==> config.mk <==
export PLATFORM = ihp-sg13g2
export DESIGN_NAME = vga_text_render
export DESIGN_NICKNAME = d
export VERILOG_FILES = /design/src/rtl/vga_text_render.sv
export SDC_FILE = /design/constraint.sdc
export NUM_CORES = 1
export LEC_CHECK = 0
export BUFFER_PORTS_ARGS = -buffer_cell sg13g2_buf_4
export CORE_MARGIN = 20
export CORE_UTILIZATION = 40
export CTS_CLUSTER_SIZE = 6
export DETAILED_ROUTE_END_ITERATION = 8
export PLACE_DENSITY = 0.68
export SLEW_MARGIN = 10
export SYNTH_ARGS = -nofsm -noshare
export SYNTH_HDL_FRONTEND = slang
export SYNTH_SLANG_ARGS = --single-unit
==> constraint.sdc <==
create_clock -name clk_i -period 1.3 [get_ports clk_i]
set_clock_uncertainty 0.1 [all_clocks]
set_input_delay 0.13 -clock clk_i [delete_from_list [all_inputs] [get_ports clk_i]]
set_output_delay 0.13 -clock clk_i [all_outputs]
set_load 0.02 [all_outputs]
==> src/rtl/vga_text_render.sv <==
// vga_text_render: four-stage text-mode pixel pipeline.
// Turns sync-generator pixel coordinates into palette indices by reading a
// character buffer and a font ROM, both with one-cycle read latency, and
// overlays a blinking underline cursor. Sync and blanking travel a matched
// delay line so that hsync_o/vsync_o line up with color_o.
module vga_text_render #(
    parameter int COLS         = 80,
    parameter int ROWS         = 30,
    parameter int BLINK_FRAMES = 32
) (
    input  logic        clk_i,
    input  logic        rstn_i,
    input  logic [9:0]  x_px_i,
    input  logic [9:0]  y_px_i,
    input  logic        activevideo_i,
    input  logic        hsync_i,
    input  logic        vsync_i,
    output logic [11:0] char_addr_o,
    input  logic [15:0] char_data_i,
    output logic [11:0] font_addr_o,
    input  logic [7:0]  font_data_i,
    input  logic        cursor_en_i,
    input  logic [6:0]  cursor_col_i,
    input  logic [4:0]  cursor_row_i,
    output logic [3:0]  color_o,
    output logic        hsync_o,
    output logic        vsync_o
);

    localparam int       CNT_W     = (BLINK_FRAMES > 1) ? $clog2(BLINK_FRAMES) : 1;
    localparam logic [CNT_W-1:0] CNT_LAST = CNT_W'(BLINK_FRAMES - 1);
    localparam logic [6:0] COLS_L  = 7'(COLS);
    localparam logic [5:0] ROWS_L  = 6'(ROWS);

    logic [6:0]  col;
    logic [5:0]  row;
    logic [11:0] row_ext;
    logic [11:0] row_offset;
    logic [11:0] next_addr;
    logic        cursor_hit;

    logic [3:0]       hs_pipe;
    logic [3:0]       vs_pipe;
    logic [2:0]       av_pipe;
    logic [1:0][2:0]  x_pipe;
    logic [3:0]       y_d1;
    logic [1:0]       hit_pipe;

    logic [3:0]  fg_s2;
    logic [3:0]  bg_s2;
    logic [3:0]  pixel_s3;
    logic        font_bit;

    logic [CNT_W-1:0] frame_cnt;
    logic             blink_on;
    logic             vs_prev;

    assign col     = x_px_i[9:3];
    assign row     = y_px_i[9:4];
    assign row_ext = {6'b0, row};

    // The common 80-column case uses shifts and an add instead of a multiplier.
    generate
        if (COLS == 80) begin : g_mul80
            assign row_offset = (row_ext << 6) + (row_ext << 4);
        end else begin : g_mulgen
            assign row_offset = 12'(row_ext * 12'(COLS));
        end
    endgenerate

    assign next_addr = row_offset + {5'b0, col};

    // Cursor is an underline on the last two glyph lines; off-screen positions never match.
    assign cursor_hit = cursor_en_i
                     && (col == cursor_col_i)
                     && (row == {1'b0, cursor_row_i})
                     && (y_px_i[3:1] == 3'b111)
                     && (cursor_col_i < COLS_L)
                     && ({1'b0, cursor_row_i} < ROWS_L);

    assign font_bit = font_data_i[~x_pipe[1]];

    // Stage 1: buffer address, held while blanking, plus the delay lines.
    always_ff @(posedge clk_i or negedge rstn_i) begin
        if (!rstn_i) begin
            char_addr_o <= '0;
            hs_pipe     <= '1;
            vs_pipe     <= '1;
            av_pipe     <= '0;
            x_pipe      <= '0;
            y_d1        <= '0;
            hit_pipe    <= '0;
        end else begin
            if (activevideo_i) begin
                char_addr_o <= next_addr;
            end
            hs_pipe  <= {hs_pipe[2:0], hsync_i};
            vs_pipe  <= {vs_pipe[2:0], vsync_i};
            av_pipe  <= {av_pipe[1:0], activevideo_i};
            x_pipe   <= {x_pipe[0], x_px_i[2:0]};
            y_d1     <= y_px_i[3:0];
            hit_pipe <= {hit_pipe[0], cursor_hit};
        end
    end

    // Stage 2: font ROM address from the glyph code and capture of the colour pair.
    always_ff @(posedge clk_i or negedge rstn_i) begin
        if (!rstn_i) begin
            font_addr_o <= '0;
            fg_s2       <= '0;
            bg_s2       <= '0;
        end else begin
            font_addr_o <= {char_data_i[7:0], y_d1};
            fg_s2       <= char_data_i[11:8];
            bg_s2       <= char_data_i[15:12];
        end
    end

    // Stages 3 and 4: pick fg/bg from the glyph bit or visible cursor, then blank.
    always_ff @(posedge clk_i or negedge rstn_i) begin
        if (!rstn_i) begin
            pixel_s3 <= '0;
            color_o  <= '0;
        end else begin
            pixel_s3 <= ((hit_pipe[1] && blink_on) || font_bit) ? fg_s2 : bg_s2;
            color_o  <= av_pipe[2] ? pixel_s3 : 4'd0;
        end
    end

    // Frame counter on registered vsync falling edges drives the cursor blink.
    always_ff @(posedge clk_i or negedge rstn_i) begin
        if (!rstn_i) begin
            frame_cnt <= '0;
            blink_on  <= 1'b1;
            vs_prev   <= 1'b1;
        end else begin
            vs_prev <= vsync_i;
            if (vs_prev && !vsync_i) begin
                if (frame_cnt == CNT_LAST) begin
                    frame_cnt <= '0;
                    blink_on  <= ~blink_on;
                end else begin
                    frame_cnt <= frame_cnt + 1'b1;
                end
            end
        end
    end

    assign hsync_o = hs_pipe[3];
    assign vsync_o = vs_pipe[3];

endmodule

==> results of run 1 <==
==> registers in the layout, summed over array words and instances (netlist names) <==
signal and flops:
x_pipe 6, hit_pipe 2, hs_pipe 4, bg_s2 4, char_addr_o 12, blink_on 1, frame_cnt 5, av_pipe 3
vs_pipe 4, pixel_s3 4, fg_s2 4, y_d1 4, font_addr_o 12, color_o 4
==> area by class of cell <==
class	instances	area, um^2	area share (%)
sequential	69	3380	42.80
timing repair buffer	181	2341	29.63
clock inverter	11	59.88	0.7581
multi-input combinational	137	1644	20.81
inverter	15	81.65	1.034
clock buffer	17	391.9	4.962
==> per-stage QoR <==
step | setup slack (ns) | instance area [um^2]
after floorplan | -0.02411 | 5227
after global placement | -0.08163 | 6799
after detailed placement | -0.1172 | 6799
after CTS | 0.03433 | 7871
after global routing | 0.01614 | 7898
final | 0.06644 | 7898
==> cell families (layout without fill, tap and decap cells) <==
group / Yosys count / count (layout) / share of synthesized area, %
AOI/OAI and AO/OA: 26 / 26 / 5.109
xor gates and xnor gates: 28 / 28 / 7.789
buffers and inverters: 22 / 224 / 3.929
DFF: 69 / 69 / 64.78
muxes: 14 / 14 / 5.633
and+or+nand+nor: 69 / 69 / 12.76
==> metal layers <==
| layer | GRT usage (%) | wire length [um] | up-vias |
|---|---|---|---|
| Metal1 | - | - | 1238 |
| Metal2 | 16.66 | 6291 | 960 |
| Metal3 | 8.439 | 3899 | 26 |
| Metal4 | 0 | 91 | 0 |
| Metal5 | 0 | 0 | - |
==> Yosys cell counts (2+ instances only) <==
master and instances:
sg13g2_nand4_1 5, sg13g2_nor3_1 3, sg13g2_nor4_2 2, sg13g2_xor2_1 8, sg13g2_nor4_1 8, sg13g2_buf_8 4
sg13g2_inv_1 15, sg13g2_xnor2_1 20, sg13g2_buf_1 2, sg13g2_nor2_1 12, sg13g2_o21ai_1 6, sg13g2_mux2_1 12
sg13g2_a22oi_1 4, sg13g2_and2_1 4, sg13g2_nand3_1 5, sg13g2_a21o_1 2, sg13g2_a221oi_1 3, sg13g2_a21oi_1 11
sg13g2_nand2_1 12, sg13g2_dfrbpq_1 69, sg13g2_mux4_1 2, sg13g2_and4_1 2, sg13g2_or2_1 2, sg13g2_nor2b_1 2
sg13g2_nand3b_1 3, sg13g2_nand2b_1 5
==> repair_timing <==
action | 4_1_cts | 5_1_grt
hold buffers | 38 | 2
setup buffers | 0 | 0
setup endpoints to repair | 0 | 1
hold endpoints to repair | 39 | 1
resized for setup | 0 | 1
==> final timing paths <==
kind                                 startpoint              to  slack [ns]
min in group asynchronous                rstn_i  font_addr_o[4]        0.01
worst max-delay path                  x_pipe[3]     pixel_s3[2]        0.07
worst min-delay path            cursor_row_i[1]     hit_pipe[0]      -0.009
worst min register to register       av_pipe[1]      av_pipe[2]        0.09
worst max register to register        x_pipe[3]     pixel_s3[2]        0.07
max in group asynchronous                rstn_i  char_addr_o[1]        0.75
==> worst max-delay path: cells and delay by family (launching register included) <==
| kind | cells | cell delay [ns] |
|---|---|---|
| AO/OA/AOI/OAI | 1 | 0.10 |
| buffers and inverters | 1 | 0.18 |
| flip-flops | 1 | 0.23 |
| multiplexers | 2 | 0.44 |
| AND/OR/NAND/NOR | 1 | 0.08 |
==> power by group through the flow <==
stage / Combinational (mW) / Clock (mW) / Sequential [mW]
floorplan: 0.246 / 0 / 3.24
detailed placement: 0.617 / 0 / 3.21
global route: 0.747 / 1.62 / 3.20
global placement: 0.604 / 0 / 3.20
finish: 0.689 / 1.51 / 3.18
CTS: 0.693 / 1.54 / 3.19
==> key figures, run 1 <==
Clock tree
  – Clock sink total: slightly below 70
  – Clock tree from TritonCTS: done
  – Number of H-tree levels: 4
  – Clock-pin transition on the worst setup and hold timing paths: ~0.030 ns
  – Number of buffers created by CTS: 17
  – Root buffer selected by CTS: sg13g2_buf_4
  – Buffer levels on the longest clock path: 2
  – Latest clock arrival within the worst-skew pair: roughly 0.33 ns

STA
  – Endpoints failing hold: 1
  – Count of final setup violators: 0
  – Pins over their fanout limit: 1
  – Worst slew margin relative to its limit: between 90 and 100%
  – Post-route setup TNS: 0 ns
  – F_max: 810.7 MHz
  – Post-route fraction of the period consumed by the critical path: between 90% and 100%
  – Unrepaired setup endpoints after global routing: false
  – Final Hold Slack: -0.008859 ns
  – Final critical-path required period: 1.234 ns
  – Final max-slew violation count: 0
  – Slew of the pin with the lowest slew margin: between 0.2 and 0.25 ns

Min path
  – Worst hold stages: 4
  – Type of the worst min-delay path: input port to flop

Layout
  – Most common cell after layout, fill and taps aside: sg13g2_buf_4
  – Final cell count without fillers: 430
  – Net count, final: slightly below 500
  – End-of-flow core utilization: a little under two thirds
  – Fill cells: between 600 and 700
  – Diodes inserted: 0
  – Commonest non-fill, non-tap cells in the layout: sg13g2_buf_4, sg13g2_dfrbpq_1, sg13g2_buf_1, sg13g2_dlygate4sd3_1, sg13g2_inv_1
  – Syn-to-layout area delta: 51.36%
  – Fraction of final layout cells sized beyond drive strength 1: 27.21%

Die
  – Initial core utilization: 41.84%
  – Num ports: 92
  – Die outline area: approximately 24000 um^2
  – # Taps: 0
  – Height of the die: 154.2 um
  – Placeable core region: 12470 um^2
  – Placement Rows: 29
  – Floorplan die width: between 150 and 200 um

Yosys
  – Cell count after synthesis: 228
  – Total of warnings raised by yosys: 1
  – Net count of the mapped netlist: 290
  – Mean post-synth cell area: ~23 um^2
  – Number of register bits inferred by synthesis: a little under 70
  – Synth area leaders: sg13g2_dfrbpq_1, sg13g2_xnor2_1, sg13g2_mux2_1, sg13g2_xor2_1, sg13g2_a21oi_1
  – Proportion of synthesized chip area in sequential cells: 64.78%
  – Post-synth cell types: 31
  – Ys flop type: sg13g2_dfrbpq_1
  – Share of Yosys cell area claimed by the top area cell type: between 60% and 70%
  – Largest area contributor in the netlist: sg13g2_dfrbpq_1
  – Netlist area before placement: around 5200 um^2

Global routing
  – Residual overflow from global routing: 0
  – Global-route wire length before repair: approximately 16 mm
  – Number of antenna violations at the first check in global routing: 0
  – Largest net degree at the start of global routing: 17
  – Number of global-route vias before repair: roughly 2400
  – Overall fraction of global-route tracks in use: under 10%

Detailed routing
  – DRT antenna net count: 0
  – Wire length after detailed routing: approximately 10 mm
  – Post-detailed-route wirelength per cell: roughly 24 um
  – Starting DRT DRC Count: 111
  – TritonRoute pass-1 iters: 4
  – Post-route DRC: 0
  – Routed via count divided by cell count: just over 5
  – Vias after detailed routing: roughly 2200

Placement
  – Quantity of I/O buffers inserted on ports: roughly 90
  – Final RePlAce weighted congestion: between 0.5 and 0.6
  – Number of cells after detailed placement: between 300 and 400
  – DPL Wire Length: about 8.1 mm

Run status
  – Violations in the final reports: negative hold slack, max-fanout violations
  – Run status: finished, violations left

Worst setup path
  – Maximum cell stage delay along the critical path: 0.25 ns
  – Req. time, crit path: 1.41 ns
  – Startpoint kind of the worst setup timing path: flop
  – Data arrival time at the worst-slack endpoint: 1.34 ns
  – Standard cell with the maximum stage delay on the critical path: sg13g2_mux4_1
  – CP max FO: 4
  – Path depth of the worst reg2reg path: 5
  – CP Class: flop to flop
  – CP Capture Type: flop
  – Critical path, cell by cell: mux4_1, nor2b_1, a221oi_1, buf_1, mux2_1

Power and ir drop
  – Sw frac: 17.20%
  – Total design power: approximately 5.4 mW
  – Leakage power of the design: between 300 and 400 nW
  – IR Drop Worst-Case VDD: about 6.5 mV
  – Part of the power in combinational logic: 12.8%
  – Sequential power share: 59.1%
  – Reported net switching power: 0.9263 mW
  – Internal power: roughly 4.5 mW
  – Relative contribution of the clock network to total power: 28.1%
  – Power Dens Cells: 682.0 nW/um^2

Flow run
  – Number of maximum-capacitance constraint violations: 0
Note: power is estimated with default switching activity, not from simulation.
==> run 2, diff against run 1 <==
Settings changed: RECOVER_POWER set to 100.
==> run 2 against run 1 <==
Compared with the run above:
- the flow still finishes with violations (negative hold slack, max-fanout violations)
- combinational power decreased by 10%
- global-route usage stayed put
- first-iteration DRC count grew 26%
- register-to-register slack about the same
- cell count unchanged
- setup slack hardly changed
- sequential share of layout area increased by 1.4 points
- utilization is 2.0 points lower
- largest power group unchanged
- count of clock-buffer cells in the layout unchanged
- cell area is 3.1% lower
- non-clock buffer count unchanged
- clock power about the same
==> key figures, run 2 (synthesis gave the netlist of run 1 again) <==
Flow run
  – Number of maximum-capacitance constraint violations: 0 (unchanged)

Worst setup path
  – Worst reg2reg path startpoint: x_pipe[3] (unchanged)
  – Reg-to-Reg End: pixel_s3[2] (unchanged)
  – Maximum cell stage delay along the critical path: 0.25 ns (about the same)
  – CP Class: flop to flop (unchanged)
  – CP max FO: 4 (unchanged)
  – Setup slack on the worst flop-to-flop path: 0.07 ns (about the same)
  – Startpoint kind of the worst setup timing path: flop (unchanged)
  – Largest delay share family, worst path: multiplexers (unchanged)
  – Standard cell with the maximum stage delay on the critical path: sg13g2_mux4_1 (unchanged)
  – Path depth of the worst reg2reg path: 5 (unchanged)
  – Req. time, crit path: 1.41 ns (about the same)
  – CP Capture Type: flop (unchanged)
  – Data arrival time at the worst-slack endpoint: 1.34 ns (about the same)
  – Crit path buf inv count: 1 (unchanged)
  – Critical path, cell by cell: mux4_1, nor2b_1, a221oi_1, buf_1, mux2_1 (unchanged)

STA
  – Count of final setup violators: 0 (unchanged)
  – Endpoints failing hold: 1 (unchanged)
  – Worst slew margin relative to its limit: 90.75% (was 90.64%)
  – F_max: 810.4 MHz (was 810.7 MHz)
  – Slew of the pin with the lowest slew margin: 0.2320 ns (was 0.2348 ns)
  – Pins over their fanout limit: 1 (unchanged)
  – Final max-slew violation count: 0 (unchanged)
  – Post-route fraction of the period consumed by the critical path: 94.92% (was 94.89%)
  – Final Hold Slack: -0.008732 ns (was -0.008859 ns)
  – Unrepaired setup endpoints after global routing: false (unchanged)
  – Final critical-path required period: 1.234 ns (about the same)

Detailed routing
  – Vias after detailed routing: 2221 (was 2224)
  – TritonRoute pass-1 iters: 4 (unchanged)
  – DRT antenna net count: 0 (unchanged)
  – Post-route DRC: 0 (unchanged)
  – Detailed-routing wirelength on Metal2: 6.319 mm (was 6.291 mm)
  – Detailed-routed wire length on Metal4: 115 um (was 91 um)
  – Wire length after detailed routing: 10.37 mm (was 10.28 mm)
  – Routed via count divided by cell count: 5.165 (was 5.172)
  – Starting DRT DRC Count: 140 (was 111)
  – Post-detailed-route wirelength per cell: 24.11 um (was 23.91 um)
  – Wire length on Metal3: 3.931 mm (was 3.899 mm)

Die
  – Num ports: 92 (unchanged)
  – Height of the die: 154.2 um (unchanged)
  – Placement Rows: 29 (unchanged)
  – # Taps: 0 (unchanged)
  – Placeable core region: 12470 um^2 (unchanged)
  – Floorplan die width: 154.2 um (unchanged)
  – Die outline area: 23780 um^2 (unchanged)
  – Initial core utilization: 41.84% (unchanged)

Layout
  – Fraction of final layout cells sized beyond drive strength 1: 13.02% (was 27.21%)
  – Commonest non-fill, non-tap cells in the layout: sg13g2_buf_1, sg13g2_dfrbpq_1, sg13g2_dlygate4sd3_1, sg13g2_buf_4, sg13g2_inv_1 (was sg13g2_buf_4, sg13g2_dfrbpq_1, sg13g2_buf_1, sg13g2_dlygate4sd3_1, sg13g2_inv_1)
  – Net count, final: 483 (unchanged)
  – Syn-to-layout area delta: 46.66% (was 51.36%)
  – Top Registers: char_addr_o x12, font_addr_o x12, x_pipe x6 (unchanged)
  – Diodes inserted: 0 (unchanged)
  – End-of-flow core utilization: 61.37% (was 63.33%)
  – Total area of multi-input combinational cells: 1644 um^2 (unchanged)
  – Most common cell after layout, fill and taps aside: sg13g2_buf_1 (was sg13g2_buf_4)
  – Final cell count without fillers: 430 (unchanged)
  – Area taken by flip-flops and latches: 3380 um^2 (unchanged)
  – Fill cells: 637 (was 611)

Power and ir drop
  – Sequential power share: 59.9% (was 59.1%)
  – Internal power: 4.390 mW (was 4.460 mW)
  – IR Drop Worst-Case VDD: 7.502 mV (was 6.460 mV)
  – Part of the power in combinational logic: 11.6% (was 12.8%)
  – Relative contribution of the clock network to total power: 28.5% (was 28.1%)
  – Reported net switching power: 0.9162 mW (was 0.9263 mW)
  – Leakage power of the design: 360.0 nW (was 356.9 nW)
  – Total design power: 5.307 mW (was 5.386 mW)
  – Power Dens Cells: 693.4 nW/um^2 (was 682.0 nW/um^2)
  – Sw frac: 17.26% (was 17.20%)

Global routing
  – Number of global-route vias before repair: 2368 (unchanged)
  – Overall fraction of global-route tracks in use: 6.023% (unchanged)
  – Residual overflow from global routing: 0 (unchanged)
  – Largest net degree at the start of global routing: 17 (unchanged)
  – Number of antenna violations at the first check in global routing: 0 (unchanged)
  – Global-route wire length before repair: 15.71 mm (unchanged)

Clock tree
  – Number of buffers created by CTS: 17 (unchanged)
  – Number of H-tree levels: 4 (unchanged)
  – Clock tree from TritonCTS: done (unchanged)
  – Root buffer selected by CTS: sg13g2_buf_4 (unchanged)
  – Buffer levels on the longest clock path: 2 (unchanged)
  – Clock sink total: 69 (unchanged)
  – Latest clock arrival within the worst-skew pair: 0.33 ns (about the same)
  – Clock-pin transition on the worst setup and hold timing paths: 0.03 ns (about the same)

Placement
  – Quantity of I/O buffers inserted on ports: 91 (unchanged)
  – Number of cells after detailed placement: 363 (unchanged)
  – DPL Wire Length: 8.066 mm (unchanged)
  – Final RePlAce weighted congestion: 0.5411 (unchanged)

Min path
  – Hold worst-path end: hit_pipe[0] (unchanged)
  – Worst hold stages: 4 (unchanged)
  – Type of the worst min-delay path: input port to flop (unchanged)
  – Hold path startpoint: cursor_row_i[1] (unchanged)

Run status
  – Violations in the final reports: negative hold slack, max-fanout violations (unchanged)
  – Run status: finished, violations left (unchanged)
run 2: metrics by stage:
stage / worst slack [ns] / hold slack (ns) / cell area [um^2] / setup TNS (ns)
floorplan: -0.02411 / 0.06223 / 5227 / -0.03275
global placement: -0.08163 / 0.08391 / 6799 / -0.3038
detailed placement: -0.1172 / 0.08449 / 6799 / -0.4384
CTS: 0.03433 / 0.004508 / 7871 / 0
global route: 0.01614 / 0.01466 / 7653 / 0
finish: 0.06609 / -0.008732 / 7653 / 0
run 2: worst max-delay path by stage:
| stage | depth (start not counted) | start | to | slack, ns |
|---|---|---|---|---|
| after detailed placement | 10 | y_px_i[6] | char_addr_o[10] | -0.12 |
| after CTS | 6 | x_px_i[5] | hit_pipe[0] | 0.03 |
| after global routing | 5 | x_pipe[3] | pixel_s3[3] | 0.02 |
| after global placement | 10 | y_px_i[6] | char_addr_o[10] | -0.08 |
| final | 5 | x_pipe[3] | pixel_s3[2] | 0.07 |
| after floorplan | 8 | x_px_i[9] | char_addr_o[9] | -0.02 |
run 2: cell type report:
cell class / count / area share [%]
clock buffer: 17 / 5.121
clock inverter: 11 / 0.7824
inverter: 15 / 1.067
multi-input combinational: 137 / 21.48
sequential: 69 / 44.17
timing repair buffer: 181 / 27.38
run 2: tightest hold or removal path, cell delays in order:
cell,delay [ns]
sg13g2_buf_4,0.06
sg13g2_xnor2_1,0.08
sg13g2_nand4_1,0.07
sg13g2_nor4_2,0.05
run 2: timing repair:
action                                  in CTS  in global routing
endpoints found under the setup margin       0                  1
setup buffers                                0                  0
endpoints found under the hold margin       39                  1
hold buffers                                38                  2
gates resized for setup                      0                  1
run 2: power by group through the flow:
| stage | combinational, mW | clock [mW] | sequential (mW) |
|---|---|---|---|
| floorplan | 0.246 | 0 | 3.24 |
| global placement | 0.604 | 0 | 3.20 |
| detailed placement | 0.617 | 0 | 3.21 |
| CTS | 0.693 | 1.54 | 3.19 |
| global route | 0.674 | 1.62 | 3.19 |
| finish | 0.617 | 1.51 | 3.18 |
run 2: routing by layer:
layer	GRT usage (%)	up-vias	part of all wire [%]
Metal1	-	1241	-
Metal2	16.66	953	61
Metal3	8.439	27	38
Metal4	0	0	1.1
Metal5	0	-	0
==> run 3, diff against run 2 <==
Settings changed: PLACE_DENSITY 0.68 to 0.77.
==> run 3 against run 2 <==
Compared with the run above:
- the flow finishes with violations (max-fanout violations)
- combinational power decreased by 0.8%
- routed wire length increased by 3.9%
- sequential share of layout area increased by 0.30 points
- cell area decreased by 0.66%
- sequential power about the same
- critical path type unchanged
==> key figures, run 3 (synthesis gave the netlist of run 1 again) <==
Detailed routing
  – Vias after detailed routing: 2271 (was 2221)
  – Routed via count divided by cell count: 5.344 (was 5.165)
  – TritonRoute pass-1 iters: 4 (unchanged)
  – Wire length on Metal3: 4.174 mm (was 3.931 mm)
  – Post-detailed-route wirelength per cell: 25.33 um (was 24.11 um)
  – Detailed-routed wire length on Metal4: 222 um (was 115 um)
  – Detailed-routing wirelength on Metal2: 6.371 mm (was 6.319 mm)
  – DRT antenna net count: 0 (unchanged)
  – Wire length after detailed routing: 10.77 mm (was 10.37 mm)
  – Post-route DRC: 0 (unchanged)
  – Starting DRT DRC Count: 146 (was 140)

Worst setup path
  – Standard cell with the maximum stage delay on the critical path: sg13g2_mux4_1 (unchanged)
  – Critical path, cell by cell: mux4_1, nor2b_1, a221oi_1, buf_2, mux2_1 (was mux4_1, nor2b_1, a221oi_1, buf_1, mux2_1)
  – CP Capture Type: flop (unchanged)
  – CP max FO: 4 (unchanged)
  – Maximum cell stage delay along the critical path: 0.25 ns (about the same)
  – Data arrival time at the worst-slack endpoint: 1.32 ns (was 1.34 ns)
  – Startpoint kind of the worst setup timing path: flop (unchanged)
  – Largest delay share family, worst path: multiplexers (unchanged)
  – CP Class: flop to flop (unchanged)
  – Crit path buf inv count: 1 (unchanged)
  – Req. time, crit path: 1.41 ns (about the same)

Layout
  – Syn-to-layout area delta: 45.69% (was 46.66%)
  – Most common cell after layout, fill and taps aside: sg13g2_buf_1 (unchanged)
  – Commonest non-fill, non-tap cells in the layout: sg13g2_buf_1, sg13g2_dfrbpq_1, sg13g2_dlygate4sd3_1, sg13g2_buf_4, sg13g2_inv_1 (unchanged)
  – Net count, final: 478 (was 483)
  – Top Registers: char_addr_o x12, font_addr_o x12, x_pipe x6 (unchanged)
  – Fraction of final layout cells sized beyond drive strength 1: 13.18% (was 13.02%)
  – Diodes inserted: 0 (unchanged)

Clock tree
  – Clock sink total: 69 (unchanged)
  – Root buffer selected by CTS: sg13g2_buf_4 (unchanged)
  – Number of H-tree levels: 4 (unchanged)
  – Number of buffers created by CTS: 17 (unchanged)
  – Post-CTS Setup Inserts: 0 (unchanged)
  – Clock tree from TritonCTS: done (unchanged)
  – Clock-pin transition on the worst setup and hold timing paths: 0.03 ns (about the same)
  – Buffer levels on the longest clock path: 2 (unchanged)
  – Latest clock arrival within the worst-skew pair: 0.33 ns (about the same)

STA
  – Final max-slew violation count: 0 (unchanged)
  – Worst slew margin relative to its limit: 90.71% (was 90.75%)
  – Unrepaired setup endpoints after global routing: false (unchanged)
  – Endpoints failing hold: 0 (was 1)
  – Count of final setup violators: 0 (unchanged)
  – Post-route fraction of the period consumed by the critical path: 92.87% (was 94.92%)
  – Post-route setup TNS: 0 ns (unchanged)
  – F_max: 828.3 MHz (was 810.4 MHz)
  – Slew of the pin with the lowest slew margin: 0.2329 ns (was 0.2320 ns)
  – Pins over their fanout limit: 1 (unchanged)
  – Final critical-path required period: 1.207 ns (was 1.234 ns)

Die
  – Placeable core region: 12470 um^2 (unchanged)
  – Placement Rows: 29 (unchanged)
  – Initial core utilization: 41.84% (unchanged)
  – # Taps: 0 (unchanged)
  – Height of the die: 154.2 um (unchanged)
  – Die outline area: 23780 um^2 (unchanged)
  – Num ports: 92 (unchanged)
  – Floorplan die width: 154.2 um (unchanged)

Placement
  – Final RePlAce weighted congestion: 0.5720 (was 0.5411)
  – Quantity of I/O buffers inserted on ports: 91 (unchanged)
  – DPL Wire Length: 8.151 mm (was 8.066 mm)

Power and ir drop
  – Leakage power of the design: 367.5 nW (was 360.0 nW)
  – IR Drop Worst-Case VDD: 10.98 mV (was 7.502 mV)
  – Total design power: 5.310 mW (was 5.307 mW)
  – Power Dens Cells: 698.5 nW/um^2 (was 693.4 nW/um^2)

Global routing
  – Residual overflow from global routing: 0 (unchanged)
  – Overall fraction of global-route tracks in use: 6.367% (was 6.023%)
  – Largest net degree at the start of global routing: 17 (unchanged)
  – Number of global-route vias before repair: 2442 (was 2368)
  – Global-route wire length before repair: 16.53 mm (was 15.71 mm)
  – Number of antenna violations at the first check in global routing: 0 (unchanged)

Min path
  – Type of the worst min-delay path: input port to flop (unchanged)

Run status
  – Violations in the final reports: max-fanout violations (was negative hold slack, max-fanout violations)
  – Run status: finished, violations left (unchanged)

Flow run
  – Number of maximum-capacitance constraint violations: 0 (unchanged)
-- run 3: cell count changes in the layout (fill, tap and decap cells not counted) --
cell                  delta
sg13g2_dlygate4sd3_1     +1
sg13g2_buf_2             +1
sg13g2_dlygate4sd2_1     -1
sg13g2_nor4_1            +1
sg13g2_buf_1             -5
sg13g2_dlygate4sd1_1     -1
sg13g2_nor4_2            -1
-- run 3: repair_timing --
action,in CTS,in global routing
hold buffers,40,0
hold endpoints to repair,40,0
gates resized for setup,0,1
setup endpoints to repair,0,4
-- run 3: through the flow --
step / hold slack (ns) / area [um^2] / utilization (%) / setup slack, ns / cells
final: 0.01577 / 7602 / 60.96 / 0.09267 / 425
after global routing: 0.01469 / 7602 / 60.96 / 0.02483 / 425
after CTS: 0.005475 / 7855 / 62.99 / 0.04045 / 425
after detailed placement: 0.08504 / 6750 / 54.12 / -0.1392 / 357
after global placement: 0.08391 / 6750 / 54.12 / -0.1111 / 357
after floorplan: 0.06223 / 5227 / - / -0.02411 / 228
-- run 3: worst paths after layout --
check	start	end	slack, ns	depth (start not counted)
max	x_pipe[3]	pixel_s3[1]	0.09	5
min in group asynchronous	rstn_i	x_pipe[3]	0.39	2
min reg2reg	hs_pipe[2]	hs_pipe[3]	0.09	0
max in group asynchronous	rstn_i	fg_s2[1]	0.22	4
max reg2reg	x_pipe[3]	pixel_s3[1]	0.09	5
min	cursor_row_i[4]	hit_pipe[0]	0.02	5
-- run 3: per-layer routing --
metal   vias up  track usage [%]  share of wire, %
Metal4        0          0.05786               2.1
Metal2      997            17.65                59
Metal5        -                0                 0
Metal3       46            8.851                39
Metal1     1228                -                 -
-- run 3: tightest hold or removal path: stages --
cell and delay (ns):
sg13g2_buf_4 0.06, sg13g2_xor2_1 0.07, sg13g2_nor4_1 0.05, sg13g2_nand4_1 0.05
sg13g2_nor4_1 0.05
-- run 3: where the power goes --
part	switching, mW	total [mW]	internal (mW)
Clock	0.569	1.52	0.950
Sequential	0.0781	3.18	3.10
Combinational	0.275	0.612	0.338
Total	0.922	5.31	4.39
-- run 3: layout make-up --
type	instances	area (um^2)
Fill cell	614	4868
Clock inverter	11	59.88
Inverter	15	81.65
Clock buffer	17	391.9
Sequential cell	69	3380
Timing Repair Buffer	176	2056
Multi-Input combinational cell	137	1633
